[src/rtl/coffee_pkg.sv]
// Shared types and constants for the COFFEE front-panel controls.
// Run states are also the LED encoding exported on button_ctl.state.
package coffee_pkg;

    typedef enum logic [1:0] {
        ST_RESET = 2'd0,
        ST_HALT  = 2'd1,
        ST_RUN   = 2'd2,
        ST_STEP  = 2'd3
    } run_state_t;

    localparam int BTN_RUN  = 0;
    localparam int BTN_RST  = 1;
    localparam int BTN_STEP = 2;
    localparam int NUM_BTN  = 3;

    // Counter width able to hold 0..n-1, never narrower than one bit.
    function automatic int cnt_width(input int n);
        return (n > 1) ? $clog2(n) : 1;
    endfunction

endpackage

[src/rtl/debounce.sv]
// One active-low push button: 2-FF synchroniser, debounce counter and a
// registered single-cycle press pulse on each accepted 1->0 transition.
module debounce
    import coffee_pkg::*;
#(
    parameter int DEBOUNCE_CYCLES = 500000
) (
    input  logic clk,
    input  logic rst,
    input  logic btn_n,
    output logic press
);

    localparam int CW = cnt_width(DEBOUNCE_CYCLES);
    localparam logic [CW-1:0] CNT_LAST = CW'(DEBOUNCE_CYCLES - 1);

    logic          sync1_reg;
    logic          sync2_reg;
    logic          stable_reg;
    logic          press_reg;
    logic [CW-1:0] cnt_reg;

    always_ff @(posedge clk or posedge rst) begin
        if (rst) begin
            sync1_reg  <= 1'b1;
            sync2_reg  <= 1'b1;
            stable_reg <= 1'b1;
            press_reg  <= 1'b0;
            cnt_reg    <= '0;
        end else begin
            sync1_reg <= btn_n;
            sync2_reg <= sync1_reg;
            press_reg <= 1'b0;
            if (sync2_reg == stable_reg) begin
                cnt_reg <= '0;
            end else if (cnt_reg == CNT_LAST) begin
                // Level held long enough: accept it; only a press is an event.
                stable_reg <= sync2_reg;
                cnt_reg    <= '0;
                press_reg  <= ~sync2_reg;
            end else begin
                cnt_reg <= cnt_reg + 1'b1;
            end
        end
    end

    assign press = press_reg;

endmodule

[src/rtl/button_ctl.sv]
// Front-panel run control: debounced buttons drive a RESET/HALT/RUN/STEP
// machine that produces the CPU/MMU reset and the halt (stall) request.
module button_ctl
    import coffee_pkg::*;
#(
    parameter int DEBOUNCE_CYCLES = 500000,
    parameter int RST_HOLD        = 16
) (
    input  logic       clk,
    input  logic       rst,
    input  logic [2:0] button,
    output logic       cpuRstN,
    output logic       haltReq,
    output logic [1:0] state
);

    localparam int HW = cnt_width(RST_HOLD);
    localparam logic [HW-1:0] HOLD_LAST = HW'(RST_HOLD - 1);

    logic [NUM_BTN-1:0] press;

    generate
        for (genvar gi = 0; gi < NUM_BTN; gi++) begin : g_btn
            debounce #(
                .DEBOUNCE_CYCLES(DEBOUNCE_CYCLES)
            ) u_debounce (
                .clk  (clk),
                .rst  (rst),
                .btn_n(button[gi]),
                .press(press[gi])
            );
        end
    endgenerate

    run_state_t    state_reg,    state_next;
    logic [HW-1:0] hold_cnt_reg, hold_cnt_next;
    logic          hold_arm_reg, hold_arm_next;
    logic          cpu_rst_n_reg, cpu_rst_n_next;
    logic          halt_req_reg,  halt_req_next;

    always_ff @(posedge clk or posedge rst) begin
        if (rst) begin
            state_reg     <= ST_RESET;
            hold_cnt_reg  <= '0;
            hold_arm_reg  <= 1'b0;
            cpu_rst_n_reg <= 1'b0;
            halt_req_reg  <= 1'b1;
        end else begin
            state_reg     <= state_next;
            hold_cnt_reg  <= hold_cnt_next;
            hold_arm_reg  <= hold_arm_next;
            cpu_rst_n_reg <= cpu_rst_n_next;
            halt_req_reg  <= halt_req_next;
        end
    end

    // The first edge after rst release acts as the RESET entry edge, so the
    // hold length matches a press-initiated reset (hold_arm gates counting).
    always_comb begin
        state_next    = state_reg;
        hold_cnt_next = '0;
        hold_arm_next = 1'b1;

        if (press[BTN_RST]) begin
            state_next = ST_RESET;
        end else begin
            unique case (state_reg)
                ST_RESET: begin
                    if (!hold_arm_reg) begin
                        hold_cnt_next = '0;
                    end else if (hold_cnt_reg == HOLD_LAST) begin
                        state_next = ST_HALT;
                    end else begin
                        hold_cnt_next = hold_cnt_reg + 1'b1;
                    end
                end
                ST_HALT: begin
                    if (press[BTN_RUN]) begin
                        state_next = ST_RUN;
                    end else if (press[BTN_STEP]) begin
                        state_next = ST_STEP;
                    end
                end
                ST_RUN: begin
                    if (press[BTN_RUN]) begin
                        state_next = ST_HALT;
                    end
                end
                ST_STEP: begin
                    state_next = ST_HALT;
                end
                default: begin
                    state_next = ST_RESET;
                end
            endcase
        end

        cpu_rst_n_next = (state_next != ST_RESET);
        halt_req_next  = (state_next == ST_RESET) || (state_next == ST_HALT);
    end

    assign cpuRstN = cpu_rst_n_reg;
    assign haltReq = halt_req_reg;
    assign state   = state_reg;

endmodule

[config.mk]
export PLATFORM = asap7
export DESIGN_NAME = button_ctl
export DESIGN_NICKNAME = d
export VERILOG_FILES = /design/src/rtl/coffee_pkg.sv /design/src/rtl/debounce.sv /design/src/rtl/button_ctl.sv
export SDC_FILE = /design/constraint.sdc
export NUM_CORES = 1
export LEC_CHECK = 0
export BUFFER_PORTS_ARGS = -buffer_cell BUFx3_ASAP7_75t_R
export CAP_MARGIN = 5
export CORE_AREA = 0.8 0.8 10.7 10.9
export CORNER = BC
export CTS_BUF_LIST = BUFx4_ASAP7_75t_R BUFx8_ASAP7_75t_R
export CTS_CLUSTER_SIZE = 24
export DETAILED_ROUTE_END_ITERATION = 6
export DIE_AREA = 0 0 11.5 11.7
export PLACE_DENSITY = 0.83
export SETUP_SLACK_MARGIN = 50.0
export SLEW_MARGIN = 40
export SYNTH_ARGS = -nofsm -noshare
export SYNTH_HDL_FRONTEND = slang
export SYNTH_HIERARCHICAL = 1
export SYNTH_MINIMUM_KEEP_SIZE = 0
export SYNTH_SLANG_ARGS = --single-unit
[constraint.sdc]
# times in ps, capacitances in fF
create_clock -name clk -period 240 [get_ports clk]
set_clock_uncertainty 10 [all_clocks]
set_input_delay 48 -clock clk [delete_from_list [all_inputs] [get_ports clk]]
set_output_delay 48 -clock clk [all_outputs]
set_load 2 [all_outputs]
==> run summary, run 1 <==
The number of endpoints failing setup at the final stage came out at 0. The arithmetic-cell share of the synthesized area counting full adders, half adders and majority gates came out at 0. The library cell used as clock root buffer is BUFx4. The endpoint identified for the worst register-to-register timing path is g_btn[1].u_debounce/cnt_reg[9]. The library cell used most frequently in the layout, excluding fill and tap cells, is TIEHIx1. The total routing usage reported by global routing is 0.09706.

Leaving out fill and tap cells, the most frequent cells in the layout are TIEHIx1, DFFASRHQNx1, BUFx3, INVx1, AND3x1. By area, the combinational part of the netlist is dominated by simple AND/OR/NAND/NOR gates. For this run, global-route usage on M2 was measured as 0.2209. The detailed placer's ending HPWL is 693.4 um. The tree built by TritonCTS fans out to 78 sinks.

Summed over all cells, the static leakage comes to roughly 38 nW. The final net count is 519. The startpoint-to-endpoint class of the critical path is flip-flop to flip-flop. The deepest clock path buffer count came out at 2. The via count of the first global-routing pass came out at 3764. The endpoint required time on the critical path came out at 265 ps. The flip-flop count of the largest register, all copies and words added is 57. The wire length of the first global-routing pass is approximately 1700 um. The post-synthesis to final-layout area growth came out at 19.49%.

The later pin in the worst-skew pair is clocked with a latency of 48 ps. The total standard cell area after synthesis came out at 60.51 um2. The area fraction of the dominant cell type after synthesis came out at 0.4887.

The final antenna diode count came out at 0. Measured along the y axis, the die boundary spans 11.70 um. The maximum clock frequency is ~5000 MHz. The share of the synthesized area in compound gates (AO/OA/AOI/OAI) came out at 0.1282. The endpoint type of the worst setup path is a flip-flop.

The congestion estimate from routability-driven global placement came to 0.5254. The total power per unit cell area is between 9000 and 10000 nW/um2. The number of iterations in the first detailed-routing pass is 4. The H-tree was split into 3 levels. Input and output buffers added on the ports amount to 8.

The global-route track usage on M3 is 0.2066. The post-route setup TNS is 0 ps. The share of synthesized cell area in and, or, nand and nor gates came out at 0.2814. Yosys printed 35 warnings. In the final layout, the share of cells above drive strength 1 is 0.3584. The total overflow left after global routing is 0. The floorplan core area came out at 98.72 um2. STA puts the critical path data arrival time at roughly 230 ps. In this run the critical register-to-register path is launched from g_btn[1].u_debounce/cnt_reg[2].

The sequential cell area fraction in the yosys report came out at 0.4887. The relative slew slack came out at 0.7575. Dividing the synthesized area by the synthesized cell count gives around 0.16 um2. The floorplan step defined a die boundary enclosing 134.6 um2. Of all nets on the critical path, the largest fanout is 6.

The portion of the clock cycle consumed by the worst path in the final layout came out at 0.8388. The number of vias after detailed routing came out at 4033. The synthesized design spends more area on one cell type than any other, namely DFFASRHQNx1. The remaining number of nets flagged by the antenna check after routing is 0. At the pin with the least slew margin, the transition time is 77.59 ps. M2 is the most crowded layer. The number of clock buffers inserted by TritonCTS is 9. The synthesized-area fraction occupied by xor and xnor cells came out at 0.04506. The effective utilization at floorplan is 0.6129. The first-iteration detailed-routing DRC count is 81. The DRC violations left is 0. Yosys attributes the largest share of cell area to DFFASRHQNx1, AO31x2, AND3x1, INVx1, AND2x2. The number of maximum-capacitance violations came out at 0.

Setup repair after global routing could not meet its margin everywhere. Entering global routing, the biggest net connects 14 pins. Hold is met by 1.980 ps.

9 I/O pins were placed. The routed via count divided by cell count came out at about 6.8. The initialized floorplan defines 37 standard-cell rows.

The die extent in x came out at 11.50 um. The path type of the worst min-delay path is input pin to asynchronous set/reset pin. Once layout is complete, the utilization of the core stands at 0.7324. The number of synthesized register bits came out at just under 80. The shortest period the worst path allows came out at 201.3 ps. The global-route track usage on M4 is 0.02471. The clock transition at the register clock pins on the worst setup and hold paths after CTS is 21 ps. The synthesized netlist cell count is 382.

Counting the fill cells in the layout gives ~450. The number of max-slew violations in the final report was 0. The post-detailed-route wirelength per cell came out at 1.750 um. The logic depth of the worst register-to-register path is 4. Across the VDD grid, the largest voltage drop is 0.004661 V.

TritonCTS built the clock tree. The final wirelength is ~1000 um. STA classifies the critical path startpoint as a flip-flop. The flow ran to the end, and the final reports show no timing, DRC or antenna violations.

The internal reg-to-reg setup slack came out at a little under 40 ps. The total count of hold-check failures in the final report is 0. The unique cell type count in the Yosys netlist is 32.
[per-stage QoR]
| step | power (mW) | setup slack [ps] | std cells | instance area (um2) |
|---|---|---|---|---|
| after floorplan | 0.3572 | 36.12 | 457 | 63.79 |
| after global placement | 0.3667 | 23.93 | 537 | 66.38 |
| after detailed placement | 0.3678 | 22.29 | 537 | 66.38 |
| after CTS | 0.6744 | 39.98 | 582 | 70.83 |
| after global routing | 0.6968 | 37.04 | 593 | 72.30 |
| final | 0.6747 | 38.70 | 593 | 72.30 |
[Yosys cell counts]
library cell	n
AND2x2	21
AND3x1	34
AND4x1	4
AND5x1	6
AO21x1	3
AO21x2	3
AO31x2	15
AOI21x1	3
BUFx2	6
BUFx3	3
BUFx6f	3
DFFASRHQNx1	78
INVx1	44
INVx2	2
INVx3	1
NAND2x1	20
NOR2x1	14
NOR3x1	9
OA211x2	10
OA31x2	3
OAI21x1	13
OR2x2	12
OR2x4	6
OR3x1	21
OR3x2	3
OR3x4	3
OR4x1	3
OR4x2	9
OR5x1	9
TIEHIx1	4
XNOR2x2	6
XOR2x2	11
[critical path, cell delays in order (launching register included)]
cell         delay (ps)
DFFASRHQNx1          46
OR5x2                48
OR4x2                41
XOR2x2               27
AND2x2               14
[cell families (layout without fill, tap and decap cells)]
group                  Yosys count  in the layout
flip-flops                      78             78
AO/OA/AOI/OAI                   50             50
buffers and inverters           59            121
AND/OR/NAND/NOR                174            174
other                            4             79
XOR/XNOR                        17             17
[where the power goes]
part	switching (mW)	total (mW)	leakage, nW	internal (mW)
registers	0.00606	0.301	8.01	0.295
logic	0.0399	0.0656	28.3	0.0257
clock network	0.178	0.308	1.21	0.130
total	0.224	0.675	37.6	0.451
[layer usage]
layer	vias up	routed length [um]
M1	1495	-
M2	2268	352
M3	251	568
M4	19	99
M5	0	18
M6	0	0
M7	-	0
[timing repair]
| action | CTS | global route |
|---|---|---|
| hold buffers | 6 | 0 |
| cloned | 0 | 0 |
| setup endpoints to repair | 40 | 40 |
| setup buffers | 23 | 11 |
| hold endpoints to repair | 3 | 0 |
| gates resized for setup | 6 | 7 |
| pin swaps | 20 | 13 |
[how the worst max path moves through the flow]
stage	startpoint	end	slack, ps	cells past startpoint
floorplan	g_btn[0].u_debounce/cnt_reg[0]	g_btn[0].u_debounce/cnt_reg[9]	36	5
global placement	g_btn[0].u_debounce/cnt_reg[2]	g_btn[0].u_debounce/cnt_reg[9]	24	4
detailed placement	g_btn[0].u_debounce/cnt_reg[2]	g_btn[0].u_debounce/cnt_reg[9]	22	4
CTS	g_btn[0].u_debounce/cnt_reg[4]	g_btn[0].u_debounce/cnt_reg[9]	40	4
global route	g_btn[0].u_debounce/cnt_reg[4]	g_btn[0].u_debounce/cnt_reg[9]	37	4
finish	g_btn[1].u_debounce/cnt_reg[2]	g_btn[1].u_debounce/cnt_reg[9]	39	4
[final cells by class]
type,instances,area [um2],area share
sequential,78,29.57,0.4090
multi-input combinational,241,28.15,0.3894
timing repair buffer,58,5.249,0.07260
tie,79,3.455,0.04779
tap,74,2.158,0.02984
inverter,47,2.114,0.02924
clock buffer,11,1.196,0.01654
clock inverter,5,0.4082,0.005646
No activity file was read; power rests on OpenSTA's default activity.
==> run 2, diff against run 1 <==
- clock period: 240 -> 195 ps (I/O delays scaled with it)
==> run summary, run 2 (synthesis results as in run 1) <==
The run finished, with violations left. The final reports fail on setup timing. The final antenna diode count came out at 0 (unchanged). The clock network latency to the later pin of the worst-skew pair came out at 49 ps (about the same). The worst setup margin came out at -8.301 ps (-47.00 ps). The overflow left after global routing came out at 0 (unchanged). The tightest hold margin came out at 1.837 ps (-0.1426 ps). The endpoint type of the worst setup path is a flip-flop.

The maximum clock frequency is 4919 MHz (-0.98%). The data arrival time of the worst path came out at 238 ps (+12 ps). The die extent in x came out at 11.50 um (unchanged). The via count of the first global-routing pass is 4069 (+8.1%).

The routing usage on M2 came to 0.2305 (+0.009589). The critical path is of the flip-flop to flip-flop type. The full die area was 134.6 um2 (unchanged). The worst-case setup slack after placement is -1.373 ps (-23.66 ps). The register share of total power came out at 0.428 (-0.019). The effective utilization at floorplan is 0.6129 (unchanged). The total internal power came out at 0.5623 mW (+25%). STA classifies the critical path startpoint as a flip-flop. The leakage power total is 47.55 nW (+27%). The number of iterations in the first detailed-routing pass came out at 4 (unchanged). The deepest clock path buffer count came out at 2 (unchanged). TritonCTS built the clock tree.

The number of fill cells came out at 405 (-9.0%). The shortest period the worst path allows was 203.3 ps (+2.001 ps). The vertical die dimension is 11.70 um (unchanged). The number of vias after detailed routing was 4350 (+7.9%). The global routing's busiest layer is M3. The amount of wire on M3 after detailed routing is 671 um (+18%). The launching point of the worst reg2reg path is g_btn[0].u_debounce/cnt_reg[3].

The net switching fraction of the power was 0.3491 (+0.01748). The final net count is 574 (+11%). The switching power summed over all nets came out at 0.3015 mW (+35%). The DRC violations left came to 0 (unchanged). The logic depth of the worst register-to-register path is 5 (+1). The detailed placer's ending HPWL is 782.5 um (+13%). The library cells used most frequently in the layout, excluding fill and tap cells, are BUFx3, TIEHIx1, DFFASRHQNx1, INVx1, AND3x1. The number of top-level pins is 9 (unchanged). The share of layout cells above drive strength 1 is 0.4199 (+0.06148). Tracing the worst setup path back leads to its startpoint at g_btn[0].u_debounce/cnt_reg[3]. The portion of the clock cycle consumed by the worst path in the final layout came out at 1.043 (+0.2038). The global-route track usage on M3 came out at 0.2520 (+0.04537).

The final wirelength came out at 1176 um (+13%). The total number of clock tree sinks was 78 (unchanged). The routed via count divided by cell count came out at 6.713 (-1.3%).

The number of buffers inserted by port buffering is 8 (unchanged). The worst setup path endpoint is g_btn[0].u_debounce/cnt_reg[17]. The total count of hold-check failures in the final report is 0 (unchanged). The wire length of the first global-routing pass was 1898 um (+9.8%).

The number of H-tree levels came out at 3 (unchanged). The wire length on M2 came out at 387 um (+9.9%). The total routing usage reported by global routing was 0.1090 (+0.01198).

The first-iteration detailed-routing DRC count is 92 (+14%). The clock transition at the register clock pins on the worst setup and hold paths after CTS came out at 20 ps (about the same). The number of maximum-capacitance violations is 0 (unchanged). The floorplan core area came out at 98.72 um2 (unchanged).

The endpoint identified for the worst register-to-register timing path is g_btn[0].u_debounce/cnt_reg[17]. The global-route track usage on M4 came out at 0.01882 (-0.005882). The critical-path maximum fanout came out at 5 (-1). The relative slew slack was 0.6785 (-0.07902). The weighted congestion reported at the end of routability-driven placement came out at 0.5573 (+6.1%).

The library cell used as clock root buffer is BUFx4. The number of clock buffers inserted by TritonCTS came to 9 (unchanged). In this run the worst hold path is classified as input pin to flip-flop. The number of max-slew violations in the final report was 0 (unchanged). The post-synthesis to final-layout area growth came out at 29.71%.

The portion of total power attributed to combinational logic came out at 0.115 (+0.018). The maximum vdd ir drop came to 0.004929 V (+5.8%). The post-route setup TNS came out at -57.65 ps (-57.65 ps). The endpoint required time on the critical path is 229 ps (-35 ps). The wire length on M4 came to 100 um (+1.0%). The number of endpoints failing setup at the final stage was 19 (+19).

The clock group share of total power is 0.457 (about the same). The total power per unit cell area came to 11010 nW/um2 (+18%). Setup repair after global routing could not meet its margin everywhere. The internal reg-to-reg setup slack came out at -8 ps (-47 ps). The maximum number of pins on one net before global-route repair came out at 20 (+6). The slew at the pin closest to its max-slew limit came out at 102.9 ps (+25.29 ps). The startpoint of the worst hold path is button[2]. The flip-flop count of the largest register, all copies and words added was 57 (unchanged). The floorplan row count is 37 (unchanged).

The post-detailed-route wirelength per cell came out at 1.815 um (+3.7%). The leading cell type in the layout, fill and taps excluded is BUFx3. The remaining number of nets flagged by the antenna check after routing was 0 (unchanged).
==> run 2: cell types whose count changed in the layout (fill, tap and decap cells not counted), moves of 5 or more <==
cell    previous run  this run
BUFx3             47        82
OR2x4              5         0
BUFx6f             4        20
OR2x6              1         6
==> run 2: worst min path at each step <==
| stage | endpoint | slack [ps] | cells after the start |
|---|---|---|---|
| floorplan | g_btn[0].u_debounce/sync1_reg | 19 | 0 |
| global placement | g_btn[0].u_debounce/sync2_reg | 21 | 1 |
| detailed placement | g_btn[0].u_debounce/sync2_reg | 22 | 1 |
| CTS | g_btn[0].u_debounce/sync1_reg | 0.07 | 3 |
| global route | g_btn[2].u_debounce/sync1_reg | -0.2 | 3 |
| finish | g_btn[2].u_debounce/sync1_reg | 2 | 3 |
==> run 2: metal layers <==
| metal | vias up | share of wire |
|---|---|---|
| M1 | 1604 | - |
| M2 | 2461 | 0.33 |
| M3 | 267 | 0.57 |
| M4 | 18 | 0.085 |
| M5 | 0 | 0.014 |
| M6 | 0 | 0 |
| M7 | - | 0 |
==> run 2: cell type report <==
| type | instances | area (um2) | share of cell area |
|---|---|---|---|
| repair buffers | 113 | 10.94 | 0.1393 |
| multi-input cells | 241 | 28.61 | 0.3645 |
| inverters | 47 | 2.114 | 0.02694 |
| well taps | 74 | 2.158 | 0.02749 |
| flip-flops and latches | 78 | 29.57 | 0.3767 |
| clock inverters | 6 | 0.5540 | 0.007059 |
| clock buffers | 10 | 1.094 | 0.01393 |
| tie cells | 79 | 3.455 | 0.04403 |
==> run 2: repair_timing <==
item,in CTS,in global routing
hold buffers,8,2
gates resized for setup,26,5
setup buffers,30,12
pin swaps,49,29
setup endpoints to repair,69,65
hold endpoints to repair,16,2
==> run 2: through the flow <==
stage               std cells  power [mW]  instance area (um2)    util
detailed placement        580      0.4630                70.55  0.7147
floorplan                 457      0.4397                63.96       -
finish                    648      0.8639                78.48  0.7950
CTS                       634      0.8539                76.97  0.7796
global route              648      0.8866                78.48  0.7950
global placement          580      0.4613                70.55  0.7147
==> run 2: power by group through the flow <==
stage	Sequential (mW)	Combinational (mW)	Clock [mW]
floorplan	0.385	0.0548	0
global route	0.370	0.104	0.413
detailed placement	0.382	0.0813	0
finish	0.369	0.0994	0.395
CTS	0.370	0.0939	0.390
global placement	0.381	0.0800	0
==> run 2: critical path, stage by stage (launching register included) <==
cell and delay [ps]:
DFFASRHQNx1 47, OR5x1 43, BUFx6f 18, OR3x2 28, OR3x1 27, OA211x2 25
==> run 3, diff against run 2 <==
- CORE_AREA: 0.8 0.8 10.7 10.9 -> 0.8 0.8 10.8 11
- CTS_BUF_LIST: BUFx4_ASAP7_75t_R BUFx8_ASAP7_75t_R -> unset
- DIE_AREA: 0 0 11.5 11.7 -> 0 0 11.6 11.8
- PLACE_DENSITY: 0.83 -> 0.81
==> run summary, run 3 (synthesis results as in run 1) <==
The run finished, with violations left. The final reports fail on setup timing. The portion of the clock cycle consumed by the worst path in the final layout came out at 1.024 (-0.01884).

The number of max-slew violations in the final report is 0 (unchanged). The maximum clock frequency is 5009 MHz (+1.8%). The total internal power is 0.5973 mW (+6.2%). The die extent in x is 11.60 um (+0.87%). The overall power came out at 0.8636 mW (about the same). The total number of clock tree sinks came out at 78 (unchanged).

The startpoint-to-endpoint class of the critical path is flip-flop to flip-flop. The weighted congestion reported at the end of routability-driven placement is 0.5749 (+3.2%). The maximum vdd ir drop is 0.004414 V (-10%). The worst-case setup slack after placement came to -2.033 ps (-0.6600 ps).

For this design, the slowest cell found on the critical path is DFFASRHQNx1. The remaining number of nets flagged by the antenna check after routing is 0 (unchanged). The via count of the first global-routing pass came out at 3991 (-1.9%). The global-route track usage on M3 is 0.2299 (-0.02205). The wire length of the first global-routing pass was 1833 um (-3.4%). The deepest clock path buffer count was 2 (unchanged). The post-synthesis to final-layout area growth is 29.30%. Walking the worst path, the cells encountered are OR5x1 -> BUFx6f -> OR3x2 -> OR3x1 -> OA211x2. The effective utilization at floorplan is 0.6063 (-0.006627). The share of layout cells above drive strength 1 is 0.4211 (+0.001192).

The worst setup path is captured at a flip-flop. The kind of start point of the critical path is a flip-flop. The CTS tree is done.

The number of vias after detailed routing is 4239 (-2.6%). The net switching fraction of the power is 0.3083 (-0.04072). The path class of the tightest hold or removal check is input pin to asynchronous set/reset pin.

The leading cell type in the layout, fill and taps excluded is BUFx3. The slew at the pin closest to its max-slew limit came out at 95.83 ps (-7.051 ps). Clock tree synthesis selected as its root buffer the cell BUFx2. The count of buffering cells on the critical path with inverters included came out at 1 (unchanged).

The clock transition at the register clock pins on the worst setup and hold paths after CTS is 30 ps (+9 ps). The number of iterations in the first detailed-routing pass is 4 (unchanged). In this run the most used layer during global routing was M3. The switching power summed over all nets is 0.2663 mW (-12%). The portion of total power attributed to combinational logic came out at 0.126 (+0.011). The final wirelength came out at 1115 um (-5.2%).

The detailed placer's ending HPWL came out at 753.7 um (-3.7%). The data arrival time of the worst path came out at 233 ps (-5 ps). The critical-path maximum fanout is 5 (unchanged). The number of buffers inserted by port buffering is 8 (unchanged). The routed via count divided by cell count was 6.582 (-1.9%).

The first-iteration detailed-routing DRC count was 103 (+12%). The DRC violations left is 0 (unchanged). In the layout the commonest cells are BUFx3, TIEHIx1, DFFASRHQNx1, INVx1, AND3x1. The final net count was 571 (-0.52%). The leakage power total is 45.94 nW (-3.4%). The combined flip-flop and latch cell area came out at 29.57 um2 (unchanged). The register share of total power is 0.427 (about the same). The maximum number of pins on one net before global-route repair came out at 15 (-25%). Setup repair after global routing could not meet its margin everywhere.

The post-detailed-route wirelength per cell is 1.731 um (-4.6%). The clock network latency to the later pin of the worst-skew pair came out at 48 ps (about the same). The worst setup margin came out at -4.626 ps (+3.675 ps). The tightest hold margin came out at 4.661 ps (+2.824 ps). The total count of hold-check failures in the final report is 0 (unchanged).

The largest incremental delay on the critical path is 47 ps (about the same). The number of maximum-capacitance violations came out at 0 (unchanged). The routing usage on M2 was 0.2291 (-0.001364). The floorplan core area came out at 99.80 um2 (+1.1%). The clock group share of total power came out at 0.447 (-0.010). The final antenna diode count is 0 (unchanged). The overflow left after global routing is 0 (unchanged). The flip-flop count of the largest register, all copies and words added was 57 (unchanged). The number of clock buffers inserted by TritonCTS is 9 (unchanged). The total routing usage reported by global routing came out at 0.1035 (-0.005538). The global-route track usage on M4 is 0.01629 (-0.002535).

The endpoint required time on the critical path is 228 ps (about the same). The number of H-tree levels came to 3 (unchanged). The shortest period the worst path allows came out at 199.6 ps (-3.675 ps). The total power per unit cell area is 11040 nW/um2 (+0.29%). The full die area came to 136.9 um2 (+1.7%).

The number of fill cells came out at 413 (+2.0%). The number of endpoints failing setup at the final stage came out at 10 (-9). Among cell families on the critical path, the largest total delay comes from simple AND/OR/NAND/NOR gates. The floorplan row count is 37 (unchanged). The number of top-level pins is 9 (unchanged). The relative slew slack was 0.7005 (+0.02203). The multi-input gate area in the final layout is 28.72 um2 (+0.41%). The vertical die dimension came to 11.80 um (+0.85%).
==> run 3: cell count changes in the layout (fill, tap and decap cells not counted), sizes merged <==
cell / previous run / this run
INV: 53 / 49
==> run 3: area by class of cell <==
class,count,area share
timing repair buffer,110,0.1353
multi-input combinational,241,0.3671
clock inverter,2,0.001864
inverter,47,0.02721
tie,79,0.04417
sequential,78,0.3779
clock buffer,13,0.01882
tap,74,0.02758
==> run 3: through the flow <==
| stage | instances | util | cell area (um2) | setup TNS [ps] |
|---|---|---|---|---|
| floorplan | 457 | - | 63.96 | -26.11 |
| global placement | 582 | 0.7075 | 70.61 | -0.5698 |
| detailed placement | 582 | 0.7075 | 70.61 | -3.962 |
| CTS | 630 | 0.7646 | 76.31 | -5.992 |
| global route | 644 | 0.7839 | 78.24 | -81.14 |
| finish | 644 | 0.7839 | 78.24 | -16.54 |
==> run 3: timing repair <==
item | 4_1_cts | 5_1_grt
hold buffers | 9 | 1
endpoints found under the hold margin | 25 | 1
setup endpoints to repair | 68 | 67
pin swaps | 65 | 34
setup buffers | 24 | 13
resized for setup | 26 | 14
==> run 3: worst paths after layout <==
kind                                                     start                              end  slack, ps  cells after the start
min in group clk                                     button[2]    g_btn[2].u_debounce/sync1_reg         14                      4
worst max-delay path            g_btn[2].u_debounce/cnt_reg[2]  g_btn[2].u_debounce/cnt_reg[17]         -5                      5
max in group asynchronous                                  rst  g_btn[1].u_debounce/cnt_reg[17]        100                      4
worst min register to register   g_btn[0].u_debounce/sync1_reg    g_btn[0].u_debounce/sync2_reg         17                      1
worst min-delay path                                       rst   g_btn[0].u_debounce/cnt_reg[5]          5                      3
worst max register to register  g_btn[2].u_debounce/cnt_reg[2]  g_btn[2].u_debounce/cnt_reg[17]         -5                      5
==> run 3: per-layer routing <==
layer	wire length, um	up-vias
M1	-	1597
M2	379	2365
M3	622	261
M4	97	16
M5	15	0
M6	0	0
M7	0	-
==> run 3: worst reg2reg max path, stage delays in order, from the launching register on <==
cell	delay (ps)
DFFASRHQNx1	47
OR5x1	43
BUFx6f	20
OR3x2	28
OR3x1	26
OA211x2	23
==> run 3: power by group through the flow <==
stage,Sequential (mW),Clock [mW],Combinational [mW]
after global placement,0.381,0,0.0803
after global routing,0.369,0.405,0.114
final,0.369,0.386,0.109
after detailed placement,0.382,0,0.0811
after CTS,0.369,0.387,0.0974
after floorplan,0.385,0,0.0548
